### config.mk
export PLATFORM = asap7
export DESIGN_NAME = stack_engine
export DESIGN_NICKNAME = d
export VERILOG_FILES = /design/src/rtl/stack_pkg.sv /design/src/rtl/stack_ptr.sv /design/src/rtl/stack_engine.sv
export SDC_FILE = /design/constraint.sdc
export NUM_CORES = 1
export LEC_CHECK = 0
export ABC_AREA = 0
export BUFFER_PORTS_ARGS = -buffer_cell BUFx4_ASAP7_75t_R
export CAP_MARGIN = 20
export CORE_MARGIN = 0.5
export CORE_UTILIZATION = 50
export CORNER = BC
export DETAILED_ROUTE_END_ITERATION = 10
export PLACE_DENSITY = 0.76
export SLEW_MARGIN = 20
export SYNTH_ARGS = -nofsm -noshare
export SYNTH_HDL_FRONTEND = slang
export SYNTH_SLANG_ARGS = --single-unit
### constraint.sdc
# times in ps, capacitances in fF
create_clock -name clk -period 245 [get_ports clk]
set_input_delay 36.75 -clock clk [delete_from_list [all_inputs] [get_ports clk]]
set_output_delay 36.75 -clock clk [all_outputs]
set_load 1 [all_outputs]
### src/rtl/stack_pkg.sv
// stack_pkg: shared op-codes, FSM state type, parameter defaults and byte-lane helpers
package stack_pkg;
    localparam logic [7:0] DEF_STACK_PAGE = 8'h01;
    localparam logic [7:0] DEF_S_RESET = 8'hFD;
    localparam logic [2:0] OP_PUSH1 = 3'd0;
    localparam logic [2:0] OP_PULL1 = 3'd1;
    localparam logic [2:0] OP_PUSH2 = 3'd2;
    localparam logic [2:0] OP_PULL2 = 3'd3;
    localparam logic [2:0] OP_PUSH3 = 3'd4;
    localparam logic [2:0] OP_PULL3 = 3'd5;
    localparam logic [2:0] OP_LOAD_S = 3'd6;
    localparam logic [2:0] OP_RSVD = 3'd7;
    typedef enum logic [1:0] {ST_IDLE, ST_XFER, ST_DONE} state_t;
    // Index of the last byte of a transfer op: op[2:1] is 0, 1, 2 for 1, 2, 3 bytes.
    function automatic logic [1:0] op_last(input logic [2:0] op);
        return op[2:1];
    endfunction
    // Byte lane (0=p, 1=lo, 2=hi) touched by byte idx of op.
    // Pushes go hi first, pulls go in reverse; single-byte ops use p only.
    function automatic logic [1:0] op_lane(input logic [2:0] op, input logic [1:0] idx);
        return op[0] ? ((op[2:1] == 2'd1) ? idx + 2'd1 : idx)
                     : ((op[2:1] == 2'd0) ? 2'd0 : 2'd2 - idx);
    endfunction
endpackage

### src/rtl/stack_ptr.sv
// stack_ptr: 8-bit stack pointer register with load/inc/dec (load wins), modulo-256
// Ports: clk, rst (async, active-high), inc, dec, load, load_val[7:0], s[7:0]
module stack_ptr #(
    parameter logic [7:0] S_RESET = 8'hFD
) (
    input  logic       clk,
    input  logic       rst,
    input  logic       inc,
    input  logic       dec,
    input  logic       load,
    input  logic [7:0] load_val,
    output logic [7:0] s
);
    always_ff @(posedge clk or posedge rst) begin
        if (rst) s <= S_RESET;
        else if (load) s <= load_val;
        else if (inc) s <= s + 8'd1;
        else if (dec) s <= s - 8'd1;
    end
endmodule

### src/rtl/stack_engine.sv
// stack_engine: 6502-style hardware stack engine issuing byte push/pull memory cycles
// Ports: clk, rst (async, active-high); cmd_valid/cmd_ready/cmd_op[2:0]/cmd_data[23:0] command;
//        mem_req/mem_we/mem_addr[15:0]/mem_wdata[7:0]/mem_ack/mem_rdata[7:0] memory handshake;
//        done (1-cycle pulse), rsp_data[23:0] {hi,lo,p}, s_out[7:0], wrap_err (sticky).
// Macro: STACK_WRAP_CHECK_EN enables the wrap_err detector; otherwise wrap_err is tied to 0.
module stack_engine
    import stack_pkg::*;
#(
    parameter logic [7:0] STACK_PAGE = DEF_STACK_PAGE,
    parameter logic [7:0] S_RESET = DEF_S_RESET
) (
    input  logic        clk,
    input  logic        rst,
    input  logic        cmd_valid,
    output logic        cmd_ready,
    input  logic [2:0]  cmd_op,
    input  logic [23:0] cmd_data,
    output logic        mem_req,
    output logic        mem_we,
    output logic [15:0] mem_addr,
    output logic [7:0]  mem_wdata,
    input  logic        mem_ack,
    input  logic [7:0]  mem_rdata,
    output logic        done,
    output logic [23:0] rsp_data,
    output logic [7:0]  s_out,
    output logic        wrap_err
);
    state_t state;
    logic [2:0] op;
    logic [23:0] data;
    logic [1:0] idx;
    logic [1:0] lane;
    logic [7:0] s;
    logic accept, ack, push;
    assign cmd_ready = state == ST_IDLE;
    assign accept = cmd_valid && cmd_ready;
    // mem_ack only counts while a request is outstanding
    assign ack = mem_req && mem_ack;
    assign push = !op[0];
    assign lane = op_lane(op, idx);
    assign mem_req = state == ST_XFER;
    assign mem_we = push;
    // Pushes write at S then decrement; pulls pre-increment, so they read S+1
    assign mem_addr = {STACK_PAGE, push ? s : s + 8'd1};
    assign mem_wdata = (lane == 2'd2) ? data[23:16] : (lane == 2'd1) ? data[15:8] : data[7:0];
    assign done = state == ST_DONE;
    assign s_out = s;
    stack_ptr #(.S_RESET(S_RESET)) u_ptr (
        .clk(clk),
        .rst(rst),
        .inc(ack && !push),
        .dec(ack && push),
        .load(accept && cmd_op == OP_LOAD_S),
        .load_val(cmd_data[7:0]),
        .s(s)
    );
    always_ff @(posedge clk or posedge rst) begin
        if (rst) begin
            state <= ST_IDLE;
            op <= '0;
            data <= '0;
            idx <= '0;
            rsp_data <= '0;
        end else if (accept) begin
            op <= cmd_op;
            data <= cmd_data;
            idx <= '0;
            // LOAD_S and the reserved op have no memory phase
            state <= (cmd_op[2:1] == 2'b11) ? ST_DONE : ST_XFER;
        end else if (ack) begin
            idx <= idx + 2'd1;
            state <= (idx == op_last(op)) ? ST_DONE : ST_XFER;
            if (!push) rsp_data[{lane, 3'b000} +: 8] <= mem_rdata;
        end else if (state == ST_DONE) begin
            state <= ST_IDLE;
        end
    end
`ifdef STACK_WRAP_CHECK_EN
    always_ff @(posedge clk or posedge rst) begin
        if (rst) wrap_err <= 1'b0;
        else if (accept && cmd_op == OP_LOAD_S) wrap_err <= 1'b0;
        else if (ack && (push ? s == 8'h00 : s == 8'hFF)) wrap_err <= 1'b1;
    end
`else
    assign wrap_err = 1'b0;
`endif
endmodule

After elaboration in Yosys (flattened, before gate mapping)
Index checks and enable logic that the tools add are counted.
Widths: inputs -> output; s select.

word-level totals
  input port bits = 39
  flip-flop bits (word level) = 63
  output and inout port bits = 61
  logic and storage cells = 51

operators by class
  $add $sub $neg = 5
  bitwise gates (word level) = 1
  reductions and logical operators = 12
  muxes and demuxes = 17
  eq/ne operators = 8
  shift operators = 2

operator list
  cell                    number
  $mux 8                  6
  $bwmux 24               1
  $shift 8x7->24 const A  1
  $shiftx 8x7->24         1
  $mux 2                  10
  $add 8x1->8 const B     1
  $sub 8x1->8 const B     1
  $neg 5->7               1
  $eq 2x1->1 const B      3
  $eq 2x2->1 const B      3
  $reduce_bool 3->1       2
  $logic_and 1x1->1       5
  $logic_not 2->1         2
  $eq 3x3->1 const B      1
  $reduce_and 3->1        1
  $add 2x1->2 const B     1
  $eq 2x2->1              1
  $reduce_bool 2->1       1
  $sub 2x2->2 const A     1
  $logic_not 1->1         1
  $not 1->1               1

Depth between registers and ports, before layout
Gate-level depths: netlist of run 1.

  depth in word-level cells = 6
  gate-level depth with buffers = 8
  mapped depth without buffers = 5

Cells and area by module
From an unflattened synthesis of run 1, not the netlist that was laid out.

unflattened totals
  cell total of the unflattened synthesis = 410
  area, all modules = 55.550 um^2

modules (own cells, without submodules)
  module        times used  cells each  area each (um^2)  sequential area each (um^2)
  stack_engine  1           339         46.466            20.849
  stack_ptr     1           71          9.083             3.033

Worst setup path before layout of run 1
Ideal clock, no wire load.

  path type = reg2out
  start point = reg idx[0]
  end point = out mem_wdata[5]
  buffers on the path = 2
  required time = 208.2 ps
  cell stages (with the launch flop) = 8
  arrival time = 180.4 ps
  slack = 27.8 ps
  cell sequence = DFFASRHQNx1 -> BUFx6f -> INVx5 -> OR4x1 -> OA211x2 -> BUFx6f -> OA211x2 -> AO22x2

between the ends
  longest elaborated chain between the ends = 6
  elaborated cells on any way between the ends = 9
  classes of those cells = 2 x add/sub; 2 x eq/ne; 5 x mux

ends and longest elaborated chain
  item                                        line                              text
  start: declaration                          stack_engine.sv:32                logic [1:0] idx;
  start signal: assignment                    stack_engine.sv:72                idx <= idx + 2'd1;
  $sub 2x2->2 or $add 2x1->2 (tied branches)  stack_pkg.sv:22, stack_pkg.sv:21
  $mux 2, on equally long branches            stack_pkg.sv:22, stack_pkg.sv:21
  $mux 2 *                                    stack_pkg.sv:21                   return op[0] ? ((op[2:1] == 2'd1) ? idx + 2'd1 : idx)
  $eq 2x1->1                                  stack_engine.sv:46                assign mem_wdata = (lane == 2'd2) ? data[23:16] : (lane == 2'd1) ? data[15:8] : data[7:0];
  $mux 8                                      stack_engine.sv:46
  $mux 8 *                                    stack_engine.sv:46
  end: declaration                            stack_engine.sv:21                output logic [7:0] mem_wdata,

Every way passes the cells marked *; elsewhere a longest branch is shown, timed or not.

Worst setup path in the final report of run 1
  start point = reg op[1]
  end point = out mem_wdata[6]

between the ends
  longest elaborated chain between the ends = 6
  elaborated cells on any way between the ends = 9
  classes of those cells = 3 x eq/ne; 5 x mux; 1 x reduce/logical

ends and longest elaborated chain
  item                                           line                              text
  start: declaration                             stack_engine.sv:30                logic [2:0] op;
  start signal: assignment                       stack_engine.sv:66                op <= cmd_op;
  $eq 2x1->1 or $logic_not 2->1 (tied branches)  stack_pkg.sv:21, stack_pkg.sv:22
  $mux 2, on equally long branches               stack_pkg.sv:21, stack_pkg.sv:22
  $mux 2 *                                       stack_pkg.sv:21
  $eq 2x1->1                                     stack_engine.sv:46
  $mux 8                                         stack_engine.sv:46
  $mux 8 *                                       stack_engine.sv:46

Marks and branches as above.

==> reports/qor.txt, run 1 <==
First-pass GRT wire length: 1860 um
Status: finished, violations left
CTS sink cnt: 63
ANT nets after route: 0
Hold Slack: 7.42 ps
FFs w/ async S/R, synth: 100%
CTS tree: built
Synth-to-Final Area Change: 34.5%
Worst Skew: 3.71 ps
Num CTS Buffers: 9
DR vias/cell: 6.39
Tot GR Track Use: 10.7%
Hold Path Class: primary input to asynchronous set/reset pin
Register bit count reported by yosys: 63
Final Setup Violations: 13
Worst slew pin tran: 103 ps
Starting Density: 51.3%
Failing checks: setup timing
Non-Filler Instances: 669
Ys flop type: DFFASRHQNx1
Max frequency: 3.63 GHz
Vias in the first global route: 4066
Ports: 100
Bufs on Longest Clock Path: 2
Final max-slew violation count: 0
Grt total ovfl: 0
Arr. time, crit path: 238 ps
Leak: 42.3 nW
Layout cell share with drive strength beyond 1: 45.4%
Synth top area share: 43.8%
Post-synthesis sequential area ratio: 43.8%
CTS Root Cell: BUFx2
Crit Path Max Fanout: 8
Die W: 11.4 um
1st-pass router iterations: 4
Routed length per instance: 1.71 um
WL final: 1140 um
Critical path launch point type: flip-flop
# hold bufs at CTS: 0
Via Count: 4274
DR iter-0 viols: 101
Row count: 38
Diodes inserted: 0
Synth top area cells: DFFASRHQNx1 44%, OA21x2 9.0%, NAND2x1 7.7%
Final worst path period need: 275 ps
Final hold violation count: 0
Placed Cells: 621
Die height: 11.4 um
Top-count cell post-synth: DFFASRHQNx1
Syn Inst Count: 401
I/O Buffers: 90
DRC viols: 0
Synth warn: 1
Cell area after synthesis: 54.6 um2
Max cap viols: 0
Die area: 131 um2
Pwr Density: 41400 nW/um2
H-Tree Depth: 3
Largest net degree at the start of global routing: 35
Avg Inst Size Synth: 0.136 um2
Final net count: 628
RSZ-0062 raised after global routing: true
VDD IR-drop max: 12.8 mV
Placer Congestion: 0.561
Clock Latency Late Sink: 46 ps
Worst slew margin: 67.9%
Filler cell count in the final layout: 573
Worst Path Required: 208 ps
Cell variety after synth: 36
Dpl hpwl: 812 um
Clock transition at path regs: 25 ps
Crit Path Class: flip-flop to primary output
Core ar.: 106 um2
Crit. End Element: primary output
Worst setup margin: -30.2 ps
Synth top cells by count: 63 x DFFASRHQNx1, 53 x INVx1, 48 x NAND2x1, 48 x OA21x2, 22 x AO21x1
Largest area contributor in the netlist: DFFASRHQNx1
Final Cycle Share: 112%
-- critical path, cell delays in order (launching register included) --
cell         delay, ps
DFFASRHQNx1         46
BUFx6f              17
INVx4                6
OR3x1               18
OA211x2             31
BUFx6f              16
OA211x2             22
AO22x2              20
BUFx6f              12
-- kinds of logic after synthesis --
group,share of synthesized area [%]
other cells,0.160
xor+xnor,3.85
compound gates,21.5
buf+inv,11.1
flops,43.8
simple gates,19.7
-- metal layers --
metal,vias up,wire (um),GRT usage (%)
M2,2296,415,23.8
M7,-,0,0
M1,1615,-,-
M4,72,105,3.16
M5,0,49,3.98
M3,291,574,21.6
M6,0,0,0
-- layout by cell type (no fill, tap or decap), drive strengths merged --
master,count
OR3,11
AO21,22
OA211,11
OR4,8
NOR2,12
OR2,12
OAI21,11
BUF,156
TIEHI,64
AND2,7
AND3,11
INV,60
NAND2,48
AND5,1
AND4,6
XNOR2,10
AO32,3
XOR2,3
OA21,48
OR5,3
DFFASRHQN,63
AO22,8
AOI21,4
TIELO,8
AO221,3
-- timing repair --
action | in CTS | in global routing
gates resized for setup | 42 | 10
setup buffers | 25 | 9
cloned | 1 | 0
pin swaps | 23 | 16
setup endpoints to repair | 14 | 16
-- stage by stage --
stage | TNS, ps | utilization, % | power (mW) | worst slack (ps) | instance area [um2]
4_1_cts | -248 | 68.3 | 3.00 | -28.7 | 72.7
3_5_place_dp | 0 | 63.6 | 2.46 | 5.89 | 67.6
2_1_floorplan | 0 | - | 2.01 | 27.8 | 57.6
5_1_grt | -354 | 69.0 | 3.13 | -37.7 | 73.4
3_3_place_gp | 0 | 63.6 | 2.44 | 8.83 | 67.6
6_report | -251 | 69.0 | 3.04 | -30.2 | 73.4
-- registers in the layout, summed over array words and instances, names as in the netlist --
register / count
data: 24
idx: 2
op: 3
rsp_data: 24
state: 2
u_ptr.s: 8
-- area by class of cell --
cell class | instances | area [um2] | area share, %
multi-input combinational | 242 | 24.8 | 33.8
sequential | 63 | 23.9 | 32.5
timing repair buffer | 143 | 15.1 | 20.6
tie | 72 | 3.15 | 4.29
inverter | 58 | 2.73 | 3.71
tap | 76 | 2.22 | 3.02
clock buffer | 13 | 1.37 | 1.87
clock inverter | 2 | 0.146 | 0.199
-- final timing paths --
| path | startpoint | end | slack [ps] | cells after the start |
|---|---|---|---|---|
| worst max register to register | op[0] | rsp_data[15] | 8 | 10 |
| worst min register to register | rsp_data[15] | rsp_data[15] | 48 | 2 |
| max in group asynchronous | rst | data[8] | 178 | 3 |
| min in group clk | cmd_data[14] | data[14] | 8 | 2 |
| worst min-delay path | rst | op[1] | 7 | 2 |
| worst max-delay path | op[1] | mem_wdata[6] | -30 | 8 |
-- where the power goes --
group / switching [mW] / total, mW / internal [mW]
clock network: 0.138 / 0.269 / 0.131
logic: 0.740 / 1.94 / 1.20
registers: 0.164 / 0.830 / 0.667
Note: power is estimated with default switching activity, not from simulation.
==> run 2, diff against run 1 <==
ABC_AREA = 1   (was 0)
PLACE_DENSITY = 0.75   (was 0.76)
==> reports/qor.txt, run 2 <==
Synth top cells by count: 70 x INVx1, 63 x DFFASRHQNx1, 51 x NAND2x1
WL final: 1180 um
Num CTS Buffers: 9
Grt total ovfl: 0
ANT nets after route: 0
Instance area at placement: 74.6 um2
Starting Density: 51.3%
Most frequent cells in the layout: 88 x BUFx4, 68 x INVx1, 64 x TIEHIx1, 63 x DFFASRHQNx1, 49 x NAND2x1
Tot Pwr: 3.39 mW
Arr. time, crit path: 231 ps
Post-route cell area: 79.2 um2
Cell Chain, Critical Path: INVx1 -> NOR2x1 -> NAND3x1 -> OAI21x1 -> BUFx6f -> MAJx2 -> AOI21x1 -> BUFx4f
CTS sink cnt: 63
Die height: 12.0 um
Synth-to-Final Area Change: 30.4%
DR iter-0 viols: 72
Placed Cells: 683
Synth top area share: 39.3%
Top-count cell post-synth: INVx1
VDD IR-drop max: 16.8 mV
Slowest stage cell, crit path: DFFASRHQNx1
Layout cell share with drive strength beyond 1: 31.3%
Largest area contributor in the netlist: DFFASRHQNx1
Post-synthesis sequential area ratio: 39.3%
Critical path launch point type: flip-flop
Tot GR Track Use: 10.4%
Syn Inst Count: 454
Row count: 40
Placer Congestion: 0.571
H-Tree Depth: 3
Non-Filler Instances: 725
Final hold violation count: 0
CTS Root Cell: BUFx4
M3 wire length: 604 um
TNS Setup: -177 ps
Final net count: 679
Clock transition at path regs: 18 ps
Avg Inst Size Synth: 0.134 um2
Die W: 12.0 um
Failing checks: setup timing
Commonest non-fill, non-tap cell in the layout: BUFx4
Hold Path Class: primary input to flip-flop
M4 routed WL: 112 um
Cell area after synthesis: 60.8 um2
Dpl hpwl: 922 um
Worst slew margin: 70.2%
Vias in the first global route: 4286
Final Cycle Share: 109%
Bufs on Longest Clock Path: 2
Status: finished, violations left
Routed length per instance: 1.62 um
Crit Path Class: flip-flop to primary output
Max incr delay on CP: 53 ps
Worst Path Required: 208 ps
Die area: 145 um2
Crit Path Max Fanout: 8
M2 Wirelength: 420 um
Filler cell count in the final layout: 667
Core ar.: 118 um2
First-pass GRT wire length: 1980 um
CP bufs+invs: 3
Worst setup margin: -22.6 ps
Final max-slew violation count: 0
RSZ-0062 raised after global routing: true
Cell variety after synth: 33
DRC viols: 0
Clock Latency Late Sink: 46 ps
Register bit count reported by yosys: 63
CTS tree: built
Final Setup Violations: 8
FFs w/ async S/R, synth: 100%
1st-pass router iterations: 3
Delay-heaviest family, CP: flip-flops
Ys flop type: DFFASRHQNx1
Biggest regs: data (24), rsp_data (24), u_ptr.s (8)
# hold bufs at CTS: 0
Via Count: 4488
Max cap viols: 0
Max frequency: 3.74 GHz
Synth top area cells: DFFASRHQNx1 39%, OAI21x1 9.0%, NAND2x1 7.3%
DR vias/cell: 6.19
I/O Buffers: 90
Crit. End Element: primary output
Diodes inserted: 0
Pwr Density: 42700 nW/um2
Worst Skew: 2.45 ps
Ports: 100
Largest net degree at the start of global routing: 41
Synth warn: 1
Leak: 40.7 nW
Final worst path period need: 268 ps
Worst slew pin tran: 95.3 ps
==> run 2: changes by cell type after synthesis, sizes merged, moves of 11 or more <==
cell,change
OA21,-45
NOR2,+37
OAI21,+36
NAND3,+20
INV,+19
AOI21,+17
AO21,+16
OR2,-11
OR3,-11
==> run 2: layer usage <==
metal | GRT usage (%) | vias to the layer above | share of wire, %
M6 | 0 | 0 | 0
M4 | 2.61 | 60 | 9.5
M1 | - | 1719 | -
M5 | 3.56 | 0 | 3.4
M3 | 21.2 | 280 | 51
M2 | 24.0 | 2429 | 36
M7 | 0 | - | 0
==> run 2: final timing paths <==
check / from / to / slack [ps] / depth (start not counted)
setup / recovery: op[2] / mem_wdata[1] / -23 / 8
hold / removal: cmd_data[17] / data[17] / 6 / 2
setup reg to reg: op[0] / u_ptr.s[3] / 12 / 7
hold reg to reg: rsp_data[20] / rsp_data[20] / 44 / 3
max in group asynchronous: rst / data[22] / 162 / 3
min in group asynchronous: rst / rsp_data[3] / 10 / 2
==> run 2: final cells by class <==
cell class / instances / area, um2 / share of cell area [%]
multi-input combinational: 280 / 30.7 / 38.8
sequential: 63 / 23.9 / 30.1
timing repair buffer: 137 / 14.0 / 17.6
inverter: 77 / 3.57 / 4.51
tie: 72 / 3.15 / 3.97
tap: 80 / 2.33 / 2.94
clock buffer: 11 / 1.17 / 1.47
clock inverter: 5 / 0.394 / 0.497
==> run 2: repair_timing <==
item                       in CTS  in global routing
gates cloned                    2                  0
setup buffers                  17                  7
setup endpoints to repair      13                 14
resized for setup              19                  7
pin swaps                       8                 10
==> run 2: report_power, final <==
group / internal [mW] / switching (mW)
Clock: 0.122 / 0.149
Combinational: 1.12 / 1.21
Sequential: 0.649 / 0.136
Total: 1.89 / 1.49
==> run 2: cell families (layout without fill, tap and decap cells) <==
group / after synthesis / after routing / share of synthesized area (%)
flops: 63 / 63 / 39.3
fa+ha+maj: 8 / 8 / 1.73
buf+inv: 109 / 230 / 10.5
other cells: 2 / 72 / 0.144
compound gates: 116 / 116 / 20.7
simple gates: 147 / 147 / 25.3
xor+xnor: 9 / 9 / 2.42
==> run 2: metrics by stage <==
| stage | hold slack, ps | setup slack, ps | utilization (%) |
|---|---|---|---|
| 2_1_floorplan | 37.4 | 20.8 | - |
| 3_3_place_gp | 43.9 | 15.2 | 63.0 |
| 3_5_place_dp | 44.2 | 11.9 | 63.0 |
| 4_1_cts | 5.12 | -23.0 | 66.2 |
| 5_1_grt | 3.33 | -33.3 | 66.9 |
| 6_report | 5.91 | -22.6 | 66.9 |
==> run 3, diff against run 2 <==
HOLD_SLACK_MARGIN = 15.0   (was unset)
REMOVE_ABC_BUFFERS = 1   (was unset)
==> reports/qor.txt, run 3 (synthesis results as in run 2) <==
Cell with the most instances on the worst path: NAND2x1
Failing checks: setup timing
DRC viols: 0
Worst Skew: 2.84 ps
Critical path launch point type: flip-flop
Final Setup Violations: 8
Slowest stage cell, crit path: DFFASRHQNx1
1st-pass router iterations: 3
Layout Utilization: 69.7%
CP bufs+invs: 2
Most frequent cells in the layout: 89 x BUFx4, 65 x INVx1, 64 x TIEHIx1, 63 x DFFASRHQNx1, 50 x BUFx3
DR vias/cell: 6.06
Max frequency: 3.70 GHz
Ports: 100
First-pass GRT wire length: 2070 um
Via Count: 4648
Delay-heaviest family, CP: simple AND/OR/NAND/NOR gates
Routed length per instance: 1.63 um
Arr. time, crit path: 234 ps
Pwr Density: 42000 nW/um2
Bufs on Longest Clock Path: 2
Largest net degree at the start of global routing: 55
Placer Congestion: 0.532
Crit Path Class: flip-flop to primary output
Leak: 43.3 nW
Row count: 40
Die area: 145 um2
Commonest non-fill, non-tap cell in the layout: BUFx4
VDD IR-drop max: 18.2 mV
Filler cell count in the final layout: 620
Diodes inserted: 0
H-Tree Depth: 3
Tot GR Track Use: 10.8%
Worst Path Required: 208 ps
Cell Chain, Critical Path: NAND2x1 -> NAND2x1 -> NOR2x2 -> AOI21x1 -> NAND2x2 -> INVx5 -> NAND2x1 -> AOI21x1 -> BUFx4f
Die W: 12.0 um
Core ar.: 118 um2
Crit. End Element: primary output
ANT nets after route: 0
Worst setup margin: -25.4 ps
Clock transition at path regs: 16 ps
Instance area at placement: 74.7 um2
Synth-to-Final Area Change: 35.8%
Die height: 12.0 um
Multi-input logic area: 30.8 um2
Starting Density: 51.3%
Status: finished, violations left
Clock Latency Late Sink: 46 ps
WL final: 1250 um
Post-route cell area: 82.5 um2
Layout cell share with drive strength beyond 1: 36.1%
Hold Path Class: primary input to asynchronous set/reset pin
Dpl ws: 13.1 ps
Worst reg-to-reg setup slack: 7 ps
Tot Pwr: 3.46 mW
CTS Root Cell: BUFx4
RSZ-0062 raised after global routing: true
Final net count: 722
I/O Buffers: 90
Worst slew margin: 60.8%
Crit Path Max Fanout: 9
Final worst path period need: 270 ps
Num CTS Buffers: 9
Vias in the first global route: 4482
Final Cycle Share: 110%
Biggest regs: data (24), rsp_data (24), u_ptr.s (8)
Final max-slew violation count: 0
Non-Filler Instances: 767
TNS Setup: -193 ps
Grt total ovfl: 0
Hold Slack: 19.3 ps
CTS tree: built
DR iter-0 viols: 56
Dpl hpwl: 901 um
Max incr delay on CP: 56 ps
Placed Cells: 684
Final hold violation count: 0
Max cap viols: 0
Worst slew pin tran: 125 ps
CTS sink cnt: 63
Reg area: 23.9 um2
-- run 3: final cells by class --
class,count,area share (%)
clock buffers,13,1.98
clock inverters,2,0.177
inverters,77,4.38
multi-input cells,280,37.3
flip-flops and latches,63,28.9
well taps,80,2.83
tie cells,72,3.82
repair buffers,180,20.6
-- run 3: timing repair --
item,CTS,global route
setup endpoints to repair,13,29
setup buffers,18,13
gates cloned,1,1
hold endpoints to repair,58,0
resized for setup,15,7
hold buffers,35,0
pin swaps,12,6
-- run 3: worst reg2reg max path, stage by stage (launching register included) --
cell and delay [ps]:
DFFASRHQNx1 49, BUFx3 21, NAND2x2 12, OAI21x1 11
OAI21x1 22, BUFx3 26, BUFx3 20, INVx2 7
NAND2x2 13, BUFx6f 21, OAI21x1 13, NAND2x1 10
-- run 3: power by group --
part | switching [mW] | total [mW] | internal [mW]
clock | 0.141 | 0.311 | 0.170
combinational | 1.22 | 2.36 | 1.14
sequential | 0.142 | 0.791 | 0.649
-- run 3: metal layers --
layer | up-vias | part of all wire (%) | GRT usage (%) | routed length [um]
M1 | 1805 | - | - | -
M4 | 57 | 9.0 | 3.21 | 113
M2 | 2517 | 35 | 24.1 | 444
M5 | 0 | 3.2 | 3.03 | 40
M7 | - | 0 | 0 | 0
M3 | 269 | 52 | 22.7 | 653
M6 | 0 | 0 | 0 | 0
-- run 3: worst paths after layout --
kind | endpoint | start | depth (start not counted)
worst max-delay path | mem_wdata[7] | op[1] | 9
worst min-delay path | data[20] | rst | 2
worst max register to register | rsp_data[0] | op[2] | 11
worst min register to register | rsp_data[21] | rsp_data[21] | 3
max in group asynchronous | data[1] | rst | 3
min in group clk | u_ptr.s[3] | cmd_data[3] | 4
